$ cat config.mk
export PLATFORM = asap7
export DESIGN_NAME = udp_tx_framer
export DESIGN_NICKNAME = d
export VERILOG_FILES = /design/src/rtl/udp_tx_framer.sv
export SDC_FILE = /design/constraint.sdc
export NUM_CORES = 1
export LEC_CHECK = 0
export BUFFER_PORTS_ARGS = -buffer_cell BUFx2_ASAP7_75t_R
export CORE_MARGIN = 1
export CORE_UTILIZATION = 40
export CORNER = WC
export DETAILED_ROUTE_END_ITERATION = 16
export GPL_TIMING_DRIVEN = 0
export RECOVER_POWER = 25
export SLEW_MARGIN = 20
export SYNTH_ARGS = -nofsm -noshare
export SYNTH_HDL_FRONTEND = slang
export SYNTH_SLANG_ARGS = --single-unit
$ cat constraint.sdc
# times in ps, capacitances in fF
create_clock -name clk -period 1360 [get_ports clk]
set_input_delay 272 -clock clk [delete_from_list [all_inputs] [get_ports clk]]
set_output_delay 272 -clock clk [all_outputs]
set_load 1 [all_outputs]
$ cat src/rtl/udp_tx_framer.sv
// udp_tx_framer: streams one Ethernet II / IPv4 / UDP frame (no FCS) as 16-bit words for the
// DM9000A transmit writer, with the IPv4 header checksum built at run time and minimum-length padding.
module udp_tx_framer #(
    parameter logic [47:0] MAC_DST      = 48'h28d2444fd6ac,
    parameter logic [47:0] MAC_SRC      = 48'h123456789ABC,
    parameter logic [31:0] IP_SRC       = 32'hC0A8012C,
    parameter logic [31:0] IP_DST       = 32'hC0A80101,
    parameter logic [15:0] UDP_SRC_PORT = 16'd8000,
    parameter logic [15:0] UDP_DST_PORT = 16'd8000,
    parameter int          MAX_PAYLOAD  = 1472
) (
    input  logic        clk,
    input  logic        rst,
    input  logic        start,
    input  logic [15:0] payload_len,
    input  logic [15:0] pl_data,
    input  logic        pl_valid,
    output logic        pl_ready,
    output logic [15:0] tx_data,
    output logic        tx_valid,
    input  logic        tx_ready,
    output logic        tx_last,
    output logic [15:0] frame_len,
    output logic        busy,
    output logic        done,
    output logic        err
);

    localparam logic [2:0] S_IDLE    = 3'd0;
    localparam logic [2:0] S_CSUM    = 3'd1;
    localparam logic [2:0] S_HDR     = 3'd2;
    localparam logic [2:0] S_PAYLOAD = 3'd3;
    localparam logic [2:0] S_PAD     = 3'd4;
    localparam logic [2:0] S_DONE    = 3'd5;

    localparam logic [15:0] MAX_LEN       = 16'(MAX_PAYLOAD);
    localparam logic [15:0] LAST_HDR_WORD = 16'd20;

    logic [2:0]  r_state;
    logic [15:0] r_len;
    logic [15:0] r_ipId;
    logic [31:0] r_sum;
    logic [15:0] r_csum;
    logic [15:0] r_frameLen;
    logic [15:0] r_totalWords;
    logic [15:0] r_plWords;
    logic [15:0] r_wordIdx;
    logic        r_csumPhase;
    logic        r_err;

    logic [15:0] w_totLen;
    logic [15:0] w_udpLen;
    logic [31:0] w_sumCalc;
    logic [16:0] w_fold1;
    logic [15:0] w_fold2;
    logic [15:0] w_startFrameLen;
    logic [15:0] w_startTotalWords;
    logic [15:0] w_startPlWords;
    logic [15:0] w_hdrWord;
    logic        w_xfer;
    logic        w_lastWord;
    logic        w_lastPl;

    assign w_totLen = r_len + 16'd28;
    assign w_udpLen = r_len + 16'd8;

    assign w_sumCalc = 32'h0000_4500 + {16'h0000, w_totLen} + {16'h0000, r_ipId}
                     + 32'h0000_4000 + 32'h0000_4011
                     + {16'h0000, IP_SRC[31:16]} + {16'h0000, IP_SRC[15:0]}
                     + {16'h0000, IP_DST[31:16]} + {16'h0000, IP_DST[15:0]};

    // Two end-around-carry folds are enough for a sum of ten 16-bit terms.
    assign w_fold1 = {1'b0, r_sum[15:0]} + {1'b0, r_sum[31:16]};
    assign w_fold2 = w_fold1[15:0] + {15'b0, w_fold1[16]};

    assign w_startFrameLen   = (payload_len > 16'd18) ? payload_len + 16'd42 : 16'd60;
    assign w_startTotalWords = {1'b0, w_startFrameLen[15:1]} + {15'b0, w_startFrameLen[0]};
    assign w_startPlWords    = {1'b0, payload_len[15:1]} + {15'b0, payload_len[0]};

    assign w_xfer     = tx_valid & tx_ready;
    assign w_lastWord = (r_wordIdx == r_totalWords - 16'd1);
    assign w_lastPl   = (r_wordIdx == r_plWords + LAST_HDR_WORD);

    // Header words in network (big-endian) order; the byte swap happens on the output mux.
    always_comb begin
        w_hdrWord = 16'h0000;
        case (r_wordIdx)
            16'd0:   w_hdrWord = MAC_DST[47:32];
            16'd1:   w_hdrWord = MAC_DST[31:16];
            16'd2:   w_hdrWord = MAC_DST[15:0];
            16'd3:   w_hdrWord = MAC_SRC[47:32];
            16'd4:   w_hdrWord = MAC_SRC[31:16];
            16'd5:   w_hdrWord = MAC_SRC[15:0];
            16'd6:   w_hdrWord = 16'h0800;
            16'd7:   w_hdrWord = 16'h4500;
            16'd8:   w_hdrWord = w_totLen;
            16'd9:   w_hdrWord = r_ipId;
            16'd10:  w_hdrWord = 16'h4000;
            16'd11:  w_hdrWord = 16'h4011;
            16'd12:  w_hdrWord = r_csum;
            16'd13:  w_hdrWord = IP_SRC[31:16];
            16'd14:  w_hdrWord = IP_SRC[15:0];
            16'd15:  w_hdrWord = IP_DST[31:16];
            16'd16:  w_hdrWord = IP_DST[15:0];
            16'd17:  w_hdrWord = UDP_SRC_PORT;
            16'd18:  w_hdrWord = UDP_DST_PORT;
            16'd19:  w_hdrWord = w_udpLen;
            default: w_hdrWord = 16'h0000;
        endcase
    end

    always_ff @(posedge clk) begin
        if (rst) begin
            r_state      <= S_IDLE;
            r_len        <= 16'h0000;
            r_ipId       <= 16'h0000;
            r_sum        <= 32'h0000_0000;
            r_csum       <= 16'h0000;
            r_frameLen   <= 16'h0000;
            r_totalWords <= 16'h0000;
            r_plWords    <= 16'h0000;
            r_wordIdx    <= 16'h0000;
            r_csumPhase  <= 1'b0;
            r_err        <= 1'b0;
        end else begin
            r_err <= 1'b0;
            case (r_state)
                S_IDLE: begin
                    if (start) begin
                        if (payload_len > MAX_LEN) begin
                            r_err <= 1'b1;
                        end else begin
                            r_len        <= payload_len;
                            r_frameLen   <= w_startFrameLen;
                            r_totalWords <= w_startTotalWords;
                            r_plWords    <= w_startPlWords;
                            r_wordIdx    <= 16'h0000;
                            r_csumPhase  <= 1'b0;
                            r_state      <= S_CSUM;
                        end
                    end
                end
                S_CSUM: begin
                    if (!r_csumPhase) begin
                        r_sum       <= w_sumCalc;
                        r_csumPhase <= 1'b1;
                    end else begin
                        r_csum  <= ~w_fold2;
                        r_state <= S_HDR;
                    end
                end
                S_HDR: begin
                    if (w_xfer) begin
                        r_wordIdx <= r_wordIdx + 16'd1;
                        if (r_wordIdx == LAST_HDR_WORD) begin
                            r_state <= (r_plWords != 16'h0000) ? S_PAYLOAD : S_PAD;
                        end
                    end
                end
                S_PAYLOAD: begin
                    if (w_xfer) begin
                        r_wordIdx <= r_wordIdx + 16'd1;
                        if (w_lastPl) begin
                            r_state <= w_lastWord ? S_DONE : S_PAD;
                        end
                    end
                end
                S_PAD: begin
                    if (w_xfer) begin
                        r_wordIdx <= r_wordIdx + 16'd1;
                        if (w_lastWord) begin
                            r_state <= S_DONE;
                        end
                    end
                end
                S_DONE: begin
                    r_ipId  <= r_ipId + 16'd1;
                    r_state <= S_IDLE;
                end
                default: r_state <= S_IDLE;
            endcase
        end
    end

    // Payload words pass straight through; an odd length blanks the spare high byte.
    always_comb begin
        tx_data  = 16'h0000;
        tx_valid = 1'b0;
        pl_ready = 1'b0;
        case (r_state)
            S_HDR: begin
                tx_valid = 1'b1;
                tx_data  = {w_hdrWord[7:0], w_hdrWord[15:8]};
            end
            S_PAYLOAD: begin
                tx_valid = pl_valid;
                pl_ready = tx_ready;
                if (r_len[0] && w_lastPl) begin
                    tx_data = {8'h00, pl_data[7:0]};
                end else begin
                    tx_data = pl_data;
                end
            end
            S_PAD: begin
                tx_valid = 1'b1;
            end
            default: begin
                tx_valid = 1'b0;
            end
        endcase
    end

    assign tx_last   = tx_valid & w_lastWord;
    assign frame_len = r_frameLen;
    assign busy      = (r_state != S_IDLE);
    assign done      = (r_state == S_DONE);
    assign err       = r_err;

endmodule
Word level (Yosys, flattened, before mapping)

Index checks and enable logic that the tools add are counted.

$add $sub $neg: 19
Multiply operators: 0
Divide/modulo/power cells: 0
Order comparisons: 2
Equal/unequal tests: 37
Shift-type cells: 0
Mux-type cells: 26
Bitwise operators: 7
Reductions and logical operators: 18

Operators by type and width:

| kind                   | count |
|---|---|
| $pmux 16 s18           | 1 |
| $eq 16x4->1 const B    | 8 |
| $eq 16x5->1 const B    | 5 |
| $mux 16                | 5 |
| $eq 16x3->1 const B    | 4 |
| $pmux 16 s2            | 2 |
| $add 15x1->16          | 2 |
| $add 16x1->16 const B  | 2 |
| $add 16x5->16 const B  | 2 |
| $eq 16x16->1           | 2 |
| $eq 16x2->1 const B    | 2 |
| $mux 3                 | 10 |
| $add 23x9->24 const B  | 1 |
| $add 22x16->23 const B | 1 |
| $add 21x9->22 const B  | 1 |
| $add 20x16->21 const B | 1 |
| $add 19x15->20 const B | 1 |
| $add 18x15->19 const B | 1 |
| $add 17x16->18         | 1 |
| $ne 2x2->1 const B     | 9 |
| $add 15x16->17 const A | 1 |
| $add 16x16->17         | 1 |
| $add 16x1->16          | 1 |
| $add 16x4->16 const B  | 1 |
| other kinds (27)       | 44 |

Flip-flop bits (word level): 149
Latch bits: 0
RAM bits: 0
ROM bits: 0
Input port bits: 37
Logic and storage cells: 120
Memories kept: 0

Longest topological paths before layout

Gate-level depths: netlist (run 1).

Word-level depth: 9
Gate-level depth with buffers: 17

Worst setup path after synthesis (run 1)

No wires, ideal clock.

Path kind: input to register
From: input payload_len[3]
To: register r_wordIdx[15]
Arrival time: 858.4 ps
Required time: 1331.8 ps
Path slack: 473.5 ps
Cell stages on the path: 10
Path through: BUFx2 OR4x1 OA211x2 OR4x1 AO211x2 OR5x1 OR4x1 OR5x1 XOR2x2 AND2x2

Longest elaborated chain between the ends: 3

RTL lines:

| element                    | line | RTL |
|---|---|---|
| start, declared            | 15   | `input logic [15:0] payload_len,` |
| $gt 16x11->1               | 130  | `if (payload_len > MAX_LEN) begin` |
| $ne 2x2->1 (no line)       | -    |  |
| $reduce_and 4->1 (no line) | -    |  |
| end signal, assigned       | 154  | `r_wordIdx <= r_wordIdx + 16'd1;` |
| end signal, assigned       | 162  | `r_wordIdx <= r_wordIdx + 16'd1;` |
| end signal, assigned       | 170  | `r_wordIdx <= r_wordIdx + 16'd1;` |
| end, declared              | 47   | `logic [15:0] r_wordIdx;` |

No other way between the ends.
A chain may end at the register's enable or synchronous reset.

Worst setup path after layout (run 1)

From: register r_plWords[3]
To: output tx_data[9]

Longest elaborated chain between the ends: 5

RTL lines:

| element                | line | RTL |
|---|---|---|
| start, declared        | 46   | `logic [15:0] r_plWords;` |
| start signal, assigned | 136  | `r_plWords <= w_startPlWords;` |
| $add 16x5->16          | 82   | `assign w_lastPl = (r_wordIdx == r_plWords + LAST_HDR_WORD);` |
| $eq 16x16->1           | 82   |  |
| $logic_and 1x1->1      | 198  | `if (r_len[0] && w_lastPl) begin` |
| $mux 16                | 198  |  |
| $pmux 16 s2            | 190  | `case (r_state)` |
| end, declared          | 19   | `output logic [15:0] tx_data,` |

No other way between the ends.

==> run metrics, run 1 <==
dpl hpwl=2980 um; Hold Worst Slack=between 80 and 90 ps; placed cell area=165 um2; Post-CTS Setup Bufs=0; post-synthesis sequential area ratio=25.5%; # H-tree levels=4; fin crit period=1015 ps; sequential share of power=42.8%; CTS resizes=0; synth warn=1; Worst Path Arrival=743 ps; Die ar.=472 um2; Critical Path Max Stage Delay=about 110 ps; Worst slew margin=53.3%; Core ar.=382 um2; P_sw=0.0673 mW; Reg clk slew, reported paths=25 ps; Critical path buffers and inverters=2; Total Routing Usage GR=a little under a tenth; Final nets=1,389; min-delay worst type=reg -> reg; syn nets=about 1,300; P per Cell Area=1480 nW/um2; Avg Cell Area, Syn=0.123 um2; RR Startpoint=r_len[0]; Port Buf Inserts=66; commonest non-fill, non-tap cell in the layout=BUFx2; drt wl/cell=2.52 um; Area Growth Syn to Fin=9.08%; Leak=2610 nW; Final ANT Viol Nets=0; non-filler cells, final=1,504; ANT cells=0; DRT iter0 DRCs=227; ys async rst share=0%; setup TNS=0 ps; cells on worst reg2reg path=16; net switching fraction of the power=26.7%; worst-path maximum fanout=9; Slowest-stage cell, CP=DFFHQNx1; DR vias/cell=7.58; worst-skew pair later-pin latency=132 ps; worst IR drop on VDD=0.573 mV; Reg area=39.7 um2; Die Y=21.7 um; Starting Density=40.8%; Max-Cap Viols=0; global-route wire length before repair=5630 um; Sinks on Clock Net=approximately 140; fmax=986 MHz; nature of the critical path endpoint=output pin; GRT Residual Overflow=0; final core utilization=44.5%; Die W=21.7 um; drt first pass iters=4; share of layout cells above drive strength 1=46.0%; final instance area=170 um2; cts bufs inserted=17; worst clock skew=8.12 ps; CTS root buffer=BUFx4; commonest non-fill, non-tap cells in the layout=203 x BUFx2, 136 x DFFHQNx1, 101 x NAND2x1, 83 x XNOR2x2, 76 x OR3x1; Mapped Area=156 um2; flops & latches, synth=about 140; Clock power frac=37.8%; # IOs=75; hold depth=1; critical path launch point type=register; vias in the first global route=10,237; Top FF cell, synth=DFFHQNx1; Worst path depth=9; Detailed Route WL=between 3000 and 4000 um; Comb pwr share=19.4%; RR Endpoint=r_sum[17]; internal power=0.182 mW; setup violators final=0; total placed cells including tap cells=1,473; CTS tree=done; Final Hold Fails=0; Syn Inst Count=1,263; via count=approximately 11,000; Crit Path Category=reg -> out; Cell Rows=approximately 70; Yosys cell types=46; worst slew pin tran=150 ps; CP cell instances=OA21x2, OR5x1, BUFx2, OR5x1, XNOR2x2, AND3x1, AOI21x1, AO22x1, BUFx2; drt drc=0; hold_sp=r_totalWords[15]; post-route clock period utilization=74.6%; worst reg-to-reg setup slack=485 ps; status=finished, final reports clean; largest net degree at the start of global routing=17; hold path endpoint=r_totalWords[15]; area of the multi-input gates=102 um2; RSZ-0062 raised after global routing=false; Crit path required time=1088 ps; crit-path leading delay family=compound AO/OA/AOI/OAI gates; Longest Clk Path Bufs=2; fill count=2,002; max-slew violations=0; hold_buf cts=0; gp weighted congestion=0.606
==> power groups by stage <==
stage	clock network (mW)	registers (mW)	logic [mW]
final	0.0951	0.108	0.0490
after global routing	0.0997	0.108	0.0513
after floorplan	0	0.110	0.0417
after CTS	0.0959	0.108	0.0491
after detailed placement	0	0.111	0.0490
after global placement	0	0.111	0.0488
==> layout make-up <==
cell class	count	share of cell area, %
multi-input cells	908	59.8
flip-flops and latches	136	23.3
plain buffers	149	6.77
repair buffers	66	2.83
clock buffers	23	2.61
well taps	144	2.47
inverters	70	1.80
clock inverters	8	0.420
==> registers in the layout (all words and copies together), names as in the netlist, 3 cells and up <==
name	cells
r_sum	19
frame_len	16
r_csum	16
r_ipId	16
r_len	16
r_plWords	16
r_totalWords	16
r_wordIdx	16
r_state	3
==> worst register-to-register path, delay by kind of cell (launching register included) <==
kind	cells	stage delay, ps
buf+inv	3	81
flops	1	123
fa+ha+maj	2	91
compound gates	7	364
simple gates	4	210
==> logic make-up after synthesis <==
logic type / count (synthesis) / synth area share (%)
AOI/OAI and AO/OA: 274 / 20.6
xor gates and xnor gates: 153 / 15.8
adders and majority gates: 10 / 1.03
buffers and inverters: 219 / 9.36
DFF: 136 / 25.5
and+or+nand+nor: 471 / 27.8
==> worst max-delay path by stage <==
| stage | startpoint | endpoint |
|---|---|---|
| 3_3_place_gp | payload_len[3] | r_wordIdx[14] |
| 6_report | r_plWords[3] | tx_data[9] |
| 2_1_floorplan | payload_len[3] | r_wordIdx[15] |
| 3_5_place_dp | payload_len[3] | r_wordIdx[14] |
| 5_1_grt | r_plWords[3] | tx_data[9] |
| 4_1_cts | r_plWords[3] | tx_data[9] |
==> synthesized netlist by cell type (5+ instances only) <==
| cell | instances | share of area (%) |
|---|---|---|
| OR2x2 | 36 | 2.0 |
| OAI21x1 | 34 | 2.5 |
| INVx1 | 70 | 2.0 |
| OA211x2 | 69 | 5.2 |
| AOI211x1 | 7 | 0.79 |
| NAND2x1 | 101 | 5.7 |
| NOR2x1 | 48 | 2.7 |
| AND5x1 | 13 | 0.97 |
| AOI21x1 | 19 | 1.4 |
| AO32x1 | 5 | 0.37 |
| BUFx6f | 7 | 0.66 |
| OAI22x1 | 7 | 0.66 |
| XNOR2x2 | 83 | 8.5 |
| AND2x2 | 51 | 2.9 |
| OA21x2 | 44 | 2.9 |
| AND3x1 | 75 | 4.2 |
| BUFx3 | 5 | 0.28 |
| MAJx2 | 6 | 0.51 |
| XOR2x2 | 66 | 6.8 |
| OR4x1 | 29 | 1.9 |
| AND4x1 | 20 | 1.3 |
| OR5x1 | 10 | 0.75 |
| BUFx2 | 135 | 6.3 |
| OR3x1 | 76 | 4.3 |
| AO21x1 | 53 | 3.0 |
| DFFHQNx1 | 136 | 25 |
| AO22x1 | 12 | 1.0 |
==> per-layer routing <==
metal / wire length [um] / part of all wire (%) / track usage, % / vias to the layer above
M1: - / - / - / 4500
M2: 1590 / 42 / 22.4 / 6330
M3: 1880 / 50 / 19.4 / 502
M4: 228 / 6.0 / 2.28 / 75
M5: 97 / 2.6 / 2.45 / 0
M6: 0 / 0 / 0 / 0
M7: 0 / 0 / 0 / -
==> metrics by stage <==
stage / power [mW] / setup slack (ps)
final: 0.252 / 345
after global placement: 0.160 / 429
after global routing: 0.259 / 303
after detailed placement: 0.160 / 427
after CTS: 0.253 / 330
after floorplan: 0.152 / 473
Note: power is estimated with default switching activity, not from simulation.
==> run 2: changes to the inputs <==
Clock period 1360 ps to 865 ps, I/O delays scaled along.
==> run 2 against run 1 <==
Net effect: clock-buffer cell count is the same; combinational power grew 57%; first-iteration DRC count grew 4.0%; wire length grew 1.9%; die area is the same; global-route usage grew 0.14 points; clock power grew 57%; core utilization grew 1.1 points; clock skew is essentially flat; final cell count grew 2.5%; largest cell class unchanged; largest power group unchanged; highest routed layer is now M7.
==> run metrics, run 2 (synthesis results as in run 1) <==
status=finished, final reports clean (unchanged); commonest non-fill, non-tap cells in the layout=216 x BUFx2, 135 x DFFHQNx1, 100 x NAND2x1, 83 x XNOR2x2, 76 x OR3x1 (was 203 x BUFx2, 136 x DFFHQNx1, 101 x NAND2x1, 83 x XNOR2x2, 76 x OR3x1); Final ANT Viol Nets=0 (unchanged); worst-skew pair later-pin latency=131 ps (was 132 ps); cts bufs inserted=17 (unchanged); placed cell area=165 um2 (unchanged); Final nets=1,427 (was 1,389); Die Y=21.7 um (unchanged); setup violators final=0 (unchanged); max-slew violations=0 (unchanged); # IOs=75 (unchanged); routing usage on M2=22.4% (about the same); total power=0.395 mW (was 0.252 mW); RSZ-0062 raised after global routing=true (was false); Slowest-stage cell, CP=DFFHQNx1 (unchanged); GRT Residual Overflow=0 (unchanged); Worst Path Arrival=688 ps (was 743 ps); worst slew pin tran=156 ps (was 150 ps); Area Growth Syn to Fin=11.7% (was 9.08%); DR vias/cell=7.60 (was 7.58); largest net degree at the start of global routing=20 (was 17); worst clock skew=8.09 ps (was 8.12 ps); Sinks on Clock Net=136 (unchanged); worst-path maximum fanout=8 (was 9); Longest Clk Path Bufs=2 (unchanged); Max-Cap Viols=0 (unchanged); fin crit period=861 ps; Port Buf Inserts=66 (unchanged); non-filler cells, final=1,542 (was 1,504); dpl hpwl=2980 um (unchanged); M4 Track Usage GR=2.36% (was 2.28%); DRT iter0 DRCs=236 (was 227); M3 Track Usage GR=19.9% (was 19.4%); gp weighted congestion=0.606 (unchanged); Crit Path Category=reg -> out (unchanged); M2 Routed Length=1570 um (was 1590 um); critical path launch point type=register (unchanged); min-delay worst type=in -> reg (was reg -> reg); busiest grt layer=M2 (unchanged); total placed cells including tap cells=1,473 (unchanged); ANT cells=0 (unchanged); hold_buf cts=0 (unchanged); Leak=2720 nW (was 2610 nW); Worst slew margin=51.2% (was 53.3%); Detailed Route WL=3870 um (was 3790 um); Cell Rows=72 (unchanged); post-route clock period utilization=99.6%; # H-tree levels=4 (unchanged); Reg clk slew, reported paths=24 ps (was 25 ps); vias in the first global route=10,342 (was 10,237); Starting Density=40.8% (unchanged); nature of the critical path endpoint=output pin (unchanged); Die W=21.7 um (unchanged); CP cell instances=OA21x2, OR5x1, BUFx6f, OR5x1, XNOR2x2, AND3x1, AOI21x1, NAND2x1, OAI21x1, BUFx3 (was OA21x2, OR5x1, BUFx2, OR5x1, XNOR2x2, AND3x1, AOI21x1, AO22x1, BUFx2); final instance area=174 um2 (was 170 um2); global-route wire length before repair=5700 um (was 5630 um); commonest non-fill, non-tap cell in the layout=BUFx2 (unchanged); Critical path buffers and inverters=2 (unchanged); worst IR drop on VDD=0.897 mV (was 0.573 mV); DR WL M3=1940 um (was 1880 um); crit-path leading delay family=simple AND/OR/NAND/NOR gates (was compound AO/OA/AOI/OAI gates); CP most frequent cell=OR5x1; fmax=about 1200 MHz; drt drc=0 (unchanged); Crit path required time=692 ps (was 1088 ps); drt first pass iters=4 (unchanged); Core ar.=382 um2 (unchanged); drt wl/cell=2.51 um (was 2.52 um); Critical Path Max Stage Delay=87 ps (was 113 ps); Final Hold Fails=0 (unchanged); Die ar.=472 um2 (unchanged); CTS tree=done (unchanged); Total Routing Usage GR=9.73% (was 9.59%); fill count=2,006 (was 2,002); share of layout cells above drive strength 1=47.9% (was 46.0%); CTS root buffer=BUFx4 (unchanged); P per Cell Area=2270 nW/um2 (was 1480 nW/um2); Top reg by flops=r_sum (unchanged); max reg flops=19 (unchanged); via count=11,718 (was 11,407); setup TNS=0 ps (unchanged); M4 routed WL=259 um (was 228 um)
==> run 2: cell types whose count changed in the layout (fill, tap and decap cells not counted), sizes merged <==
cell / previous run / this run
BUF: 238 / 276
==> run 2: area by class of cell <==
class	count	area, um2	area share (%)
multi-input combinational	908	102	58.6
sequential	136	39.7	22.8
buffer	146	12.0	6.88
timing repair buffer	107	8.00	4.60
clock buffer	23	4.43	2.55
tap	144	4.20	2.41
inverter	70	3.06	1.76
clock inverter	8	0.714	0.411
==> run 2: worst register-to-register path, stage delays in order, from the launching register on <==
cell and delay (ps):
DFFHQNx1 75, BUFx3 44, XOR2x2 49, OR2x2 38, INVx1 19, FAx1 36
INVx1 32, FAx1 41, OA21x2 39, AO21x1 30, AND5x1 41, OA21x2 43
OA33x2 66, OA211x2 61, OA211x2 59, OR4x1 70, OA211x2 62, BUFx6f 27
==> run 2: path summary, 6_finish.rpt <==
kind | start | endpoint | slack (ps) | cells past startpoint
max reg2reg | r_ipId[1] | r_sum[17] | 25 | 17
max | r_plWords[3] | tx_data[15] | 4 | 10
min | start | err | 75 | 2
min reg2reg | r_totalWords[15] | r_totalWords[15] | 84 | 1
==> run 2: where the power goes <==
part | leakage, nW | internal, mW | switching [mW]
logic | 2270 | 0.0397 | 0.0347
clock network | 102 | 0.0864 | 0.0625
registers | 344 | 0.160 | 0.00844
==> run 2: metal layers <==
metal  share of wire, %  vias to the layer above
M5                  2.4                        2
M1                    -                     4576
M7                 0.16                        -
M4                  6.7                       73
M2                   41                     6543
M3                   50                      522
M6                 0.10                        2
==> run 2: per-stage QoR <==
stage / hold WS, ps / setup slack [ps] / util (%)
6_report: 75.1 / 3.67 / 45.5
5_1_grt: 63.7 / -32.1 / 45.5
4_1_cts: 66.8 / -15.9 / 44.9
3_5_place_dp: 84.6 / -5.03 / 43.1
3_3_place_gp: 84.4 / -1.74 / 43.1
2_1_floorplan: 81.4 / 66.7 / -
==> run 2: what timing repair did <==
action	4_1_cts	5_1_grt
gates resized for setup	29	13
setup buffers	16	25
endpoints found under the setup margin	17	15
pin swaps	12	8
==> run 3: changes to the inputs <==
Settings changed: CTS_BUF_LIST set to BUFx2_ASAP7_75t_R BUFx4_ASAP7_75t_R BUFx8_ASAP7_75t_R.
==> run 3 against run 2 <==
Net effect: clock-buffer cell count is 2 lower; global-route usage hardly changed; core utilization is 0.43 points lower; final cell count is 0.58% lower; critical path depth stayed put; first-iteration DRC count is 6.8% higher; worst hold slack better by 7.0 ps; sequential share of layout area is 0.22 points higher; combinational power hardly changed; maximum frequency is 1.1% higher; critical endpoint unchanged.
==> run metrics, run 3 (synthesis results as in run 1) <==
Crit Path Category=reg -> out (unchanged); sequential share of power=45.6% (was 42.8%); DR WL M3=1920 um (was 1940 um); global-route wire length before repair=5690 um (was 5700 um); Port Buf Inserts=66 (unchanged); Worst Path Arrival=679 ps (was 688 ps); Final Hold Fails=0 (unchanged); # IOs=75 (unchanged); worst clock skew=8.28 ps (was 8.09 ps); min-delay worst type=in -> reg (unchanged); Cell Rows=72 (unchanged); via count=11,604 (was 11,718); Sinks on Clock Net=136 (unchanged); Clock power frac=33.7% (was 37.7%); final instance area=172 um2 (was 174 um2); Reg clk slew, reported paths=26 ps (was 24 ps); Longest Clk Path Bufs=2 (unchanged); post-route clock period utilization=98.5% (was 99.6%); placed cell area=165 um2 (unchanged); RSZ-0062 raised after global routing=true (unchanged); worst slew pin tran=152 ps (was 156 ps); vias in the first global route=10,328 (was 10,342); worst IR drop on VDD=0.762 mV (was 0.897 mV); Die W=21.7 um (unchanged); Final ANT Viol Nets=0 (unchanged); largest net degree at the start of global routing=20 (unchanged); Leak=2670 nW (was 2720 nW); ANT cells=0 (unchanged); commonest non-fill, non-tap cells in the layout=209 x BUFx2, 135 x DFFHQNx1, 100 x NAND2x1, 83 x XNOR2x2, 76 x OR3x1 (was 216 x BUFx2, 135 x DFFHQNx1, 100 x NAND2x1, 83 x XNOR2x2, 76 x OR3x1); Die ar.=472 um2 (unchanged); drt wl/cell=2.51 um (about the same); P per Cell Area=2150 nW/um2 (was 2270 nW/um2); drt drc=0 (unchanged); P_sw=0.103 mW (was 0.106 mW); Starting Density=40.8% (unchanged); Comb pwr share=20.7% (was 19.4%); commonest non-fill, non-tap cell in the layout=BUFx2 (unchanged); gp weighted congestion=0.606 (unchanged); worst-skew pair later-pin latency=124 ps (was 131 ps); worst-path maximum fanout=8 (unchanged); fin crit period=852 ps (was 861 ps); M4 routed WL=247 um (was 259 um); setup violators final=0 (unchanged); GRT Residual Overflow=0 (unchanged); net switching fraction of the power=27.7% (was 26.7%); Die Y=21.7 um (unchanged); status=finished, final reports clean (unchanged); Max-Cap Viols=0 (unchanged); Core ar.=382 um2 (unchanged); Crit path required time=692 ps (about the same); Final nets=1,418 (was 1,427); drt first pass iters=4 (unchanged); Worst slew margin=52.6% (was 51.2%); M2 Routed Length=1570 um (about the same); Area Growth Syn to Fin=10.7% (was 11.7%); cts bufs inserted=17 (unchanged); nature of the critical path endpoint=output pin (unchanged); critical path launch point type=register (unchanged); # H-tree levels=4 (unchanged); CTS root buffer=BUFx4 (unchanged); DRT iter0 DRCs=252 (was 236); max reg flops=19 (unchanged); max-slew violations=0 (unchanged); CTS tree=done (unchanged); share of layout cells above drive strength 1=47.6% (was 47.9%); DR vias/cell=7.57 (was 7.60); Hold Worst Slack=82.1 ps (was 75.1 ps); hold_buf cts=0 (unchanged); Detailed Route WL=3850 um (was 3870 um); dpl hpwl=2980 um (unchanged); Total Routing Usage GR=9.71% (was 9.73%); Top reg by flops=r_sum (unchanged); internal power=0.265 mW (was 0.287 mW); fmax=1170 MHz (was 1160 MHz)
## run 3: cell count changes in the layout (fill, tap and decap cells not counted), sizes merged
| cell | before | now |
|---|---|---|
| INV | 78 | 80 |
| BUF | 276 | 265 |
## run 3: worst max-delay path, cell delays in order, from the launching register on
cell	delay, ps
DFFHQNx1	95
OR2x2	45
OR5x1	79
BUFx6f	35
OR5x1	74
XNOR2x2	48
AND3x1	39
AOI21x1	44
NAND2x1	42
OAI21x1	22
BUFx3	30
## run 3: final timing paths
check | from | end | slack, ps | depth (start not counted)
worst max register to register | r_ipId[1] | r_sum[17] | 22 | 17
worst max-delay path | r_plWords[9] | tx_data[15] | 13 | 10
worst min register to register | r_totalWords[15] | r_totalWords[15] | 84 | 1
worst min-delay path | start | err | 82 | 2
## run 3: cell type report
class	count	area [um2]
fill	2011	210
timing repair buffer	98	7.35
clock inverter	10	0.860
inverter	70	3.06
tap	144	4.20
clock buffer	21	3.50
buffer	146	11.8
multi-input combinational	908	102
sequential	136	39.7
## run 3: layer usage
layer	global-route usage [%]	vias to the layer above	part of all wire [%]
M7	0.130	-	0.16
M2	22.3	6463	41
M5	2.47	5	2.6
M6	0.105	2	0.18
M3	19.8	502	50
M1	-	4558	-
M4	2.35	74	6.4
## run 3: what timing repair did
item                       4_1_cts  5_1_grt
pin swaps                       11        9
setup buffers                   16       16
setup endpoints to repair       17       14
resized for setup               27       10
## run 3: power by group through the flow
stage | clock network (mW) | registers (mW) | logic, mW
global placement | 0 | 0.174 | 0.0755
CTS | 0.126 | 0.169 | 0.0765
finish | 0.125 | 0.169 | 0.0766
detailed placement | 0 | 0.174 | 0.0759
floorplan | 0 | 0.173 | 0.0644
global route | 0.132 | 0.169 | 0.0802
## run 3: stage by stage
| stage | setup TNS (ps) | util, % | setup slack [ps] | instances | power [mW] |
|---|---|---|---|---|---|
| CTS | -49.4 | 44.7 | -9.70 | 1519 | 0.372 |
| floorplan | 0 | - | 66.7 | 1263 | 0.237 |
| global route | -104 | 45.1 | -25.6 | 1533 | 0.382 |
| finish | 0 | 45.1 | 12.9 | 1533 | 0.371 |
| detailed placement | -5.03 | 43.1 | -5.03 | 1473 | 0.250 |
| global placement | -1.74 | 43.1 | -1.74 | 1473 | 0.250 |
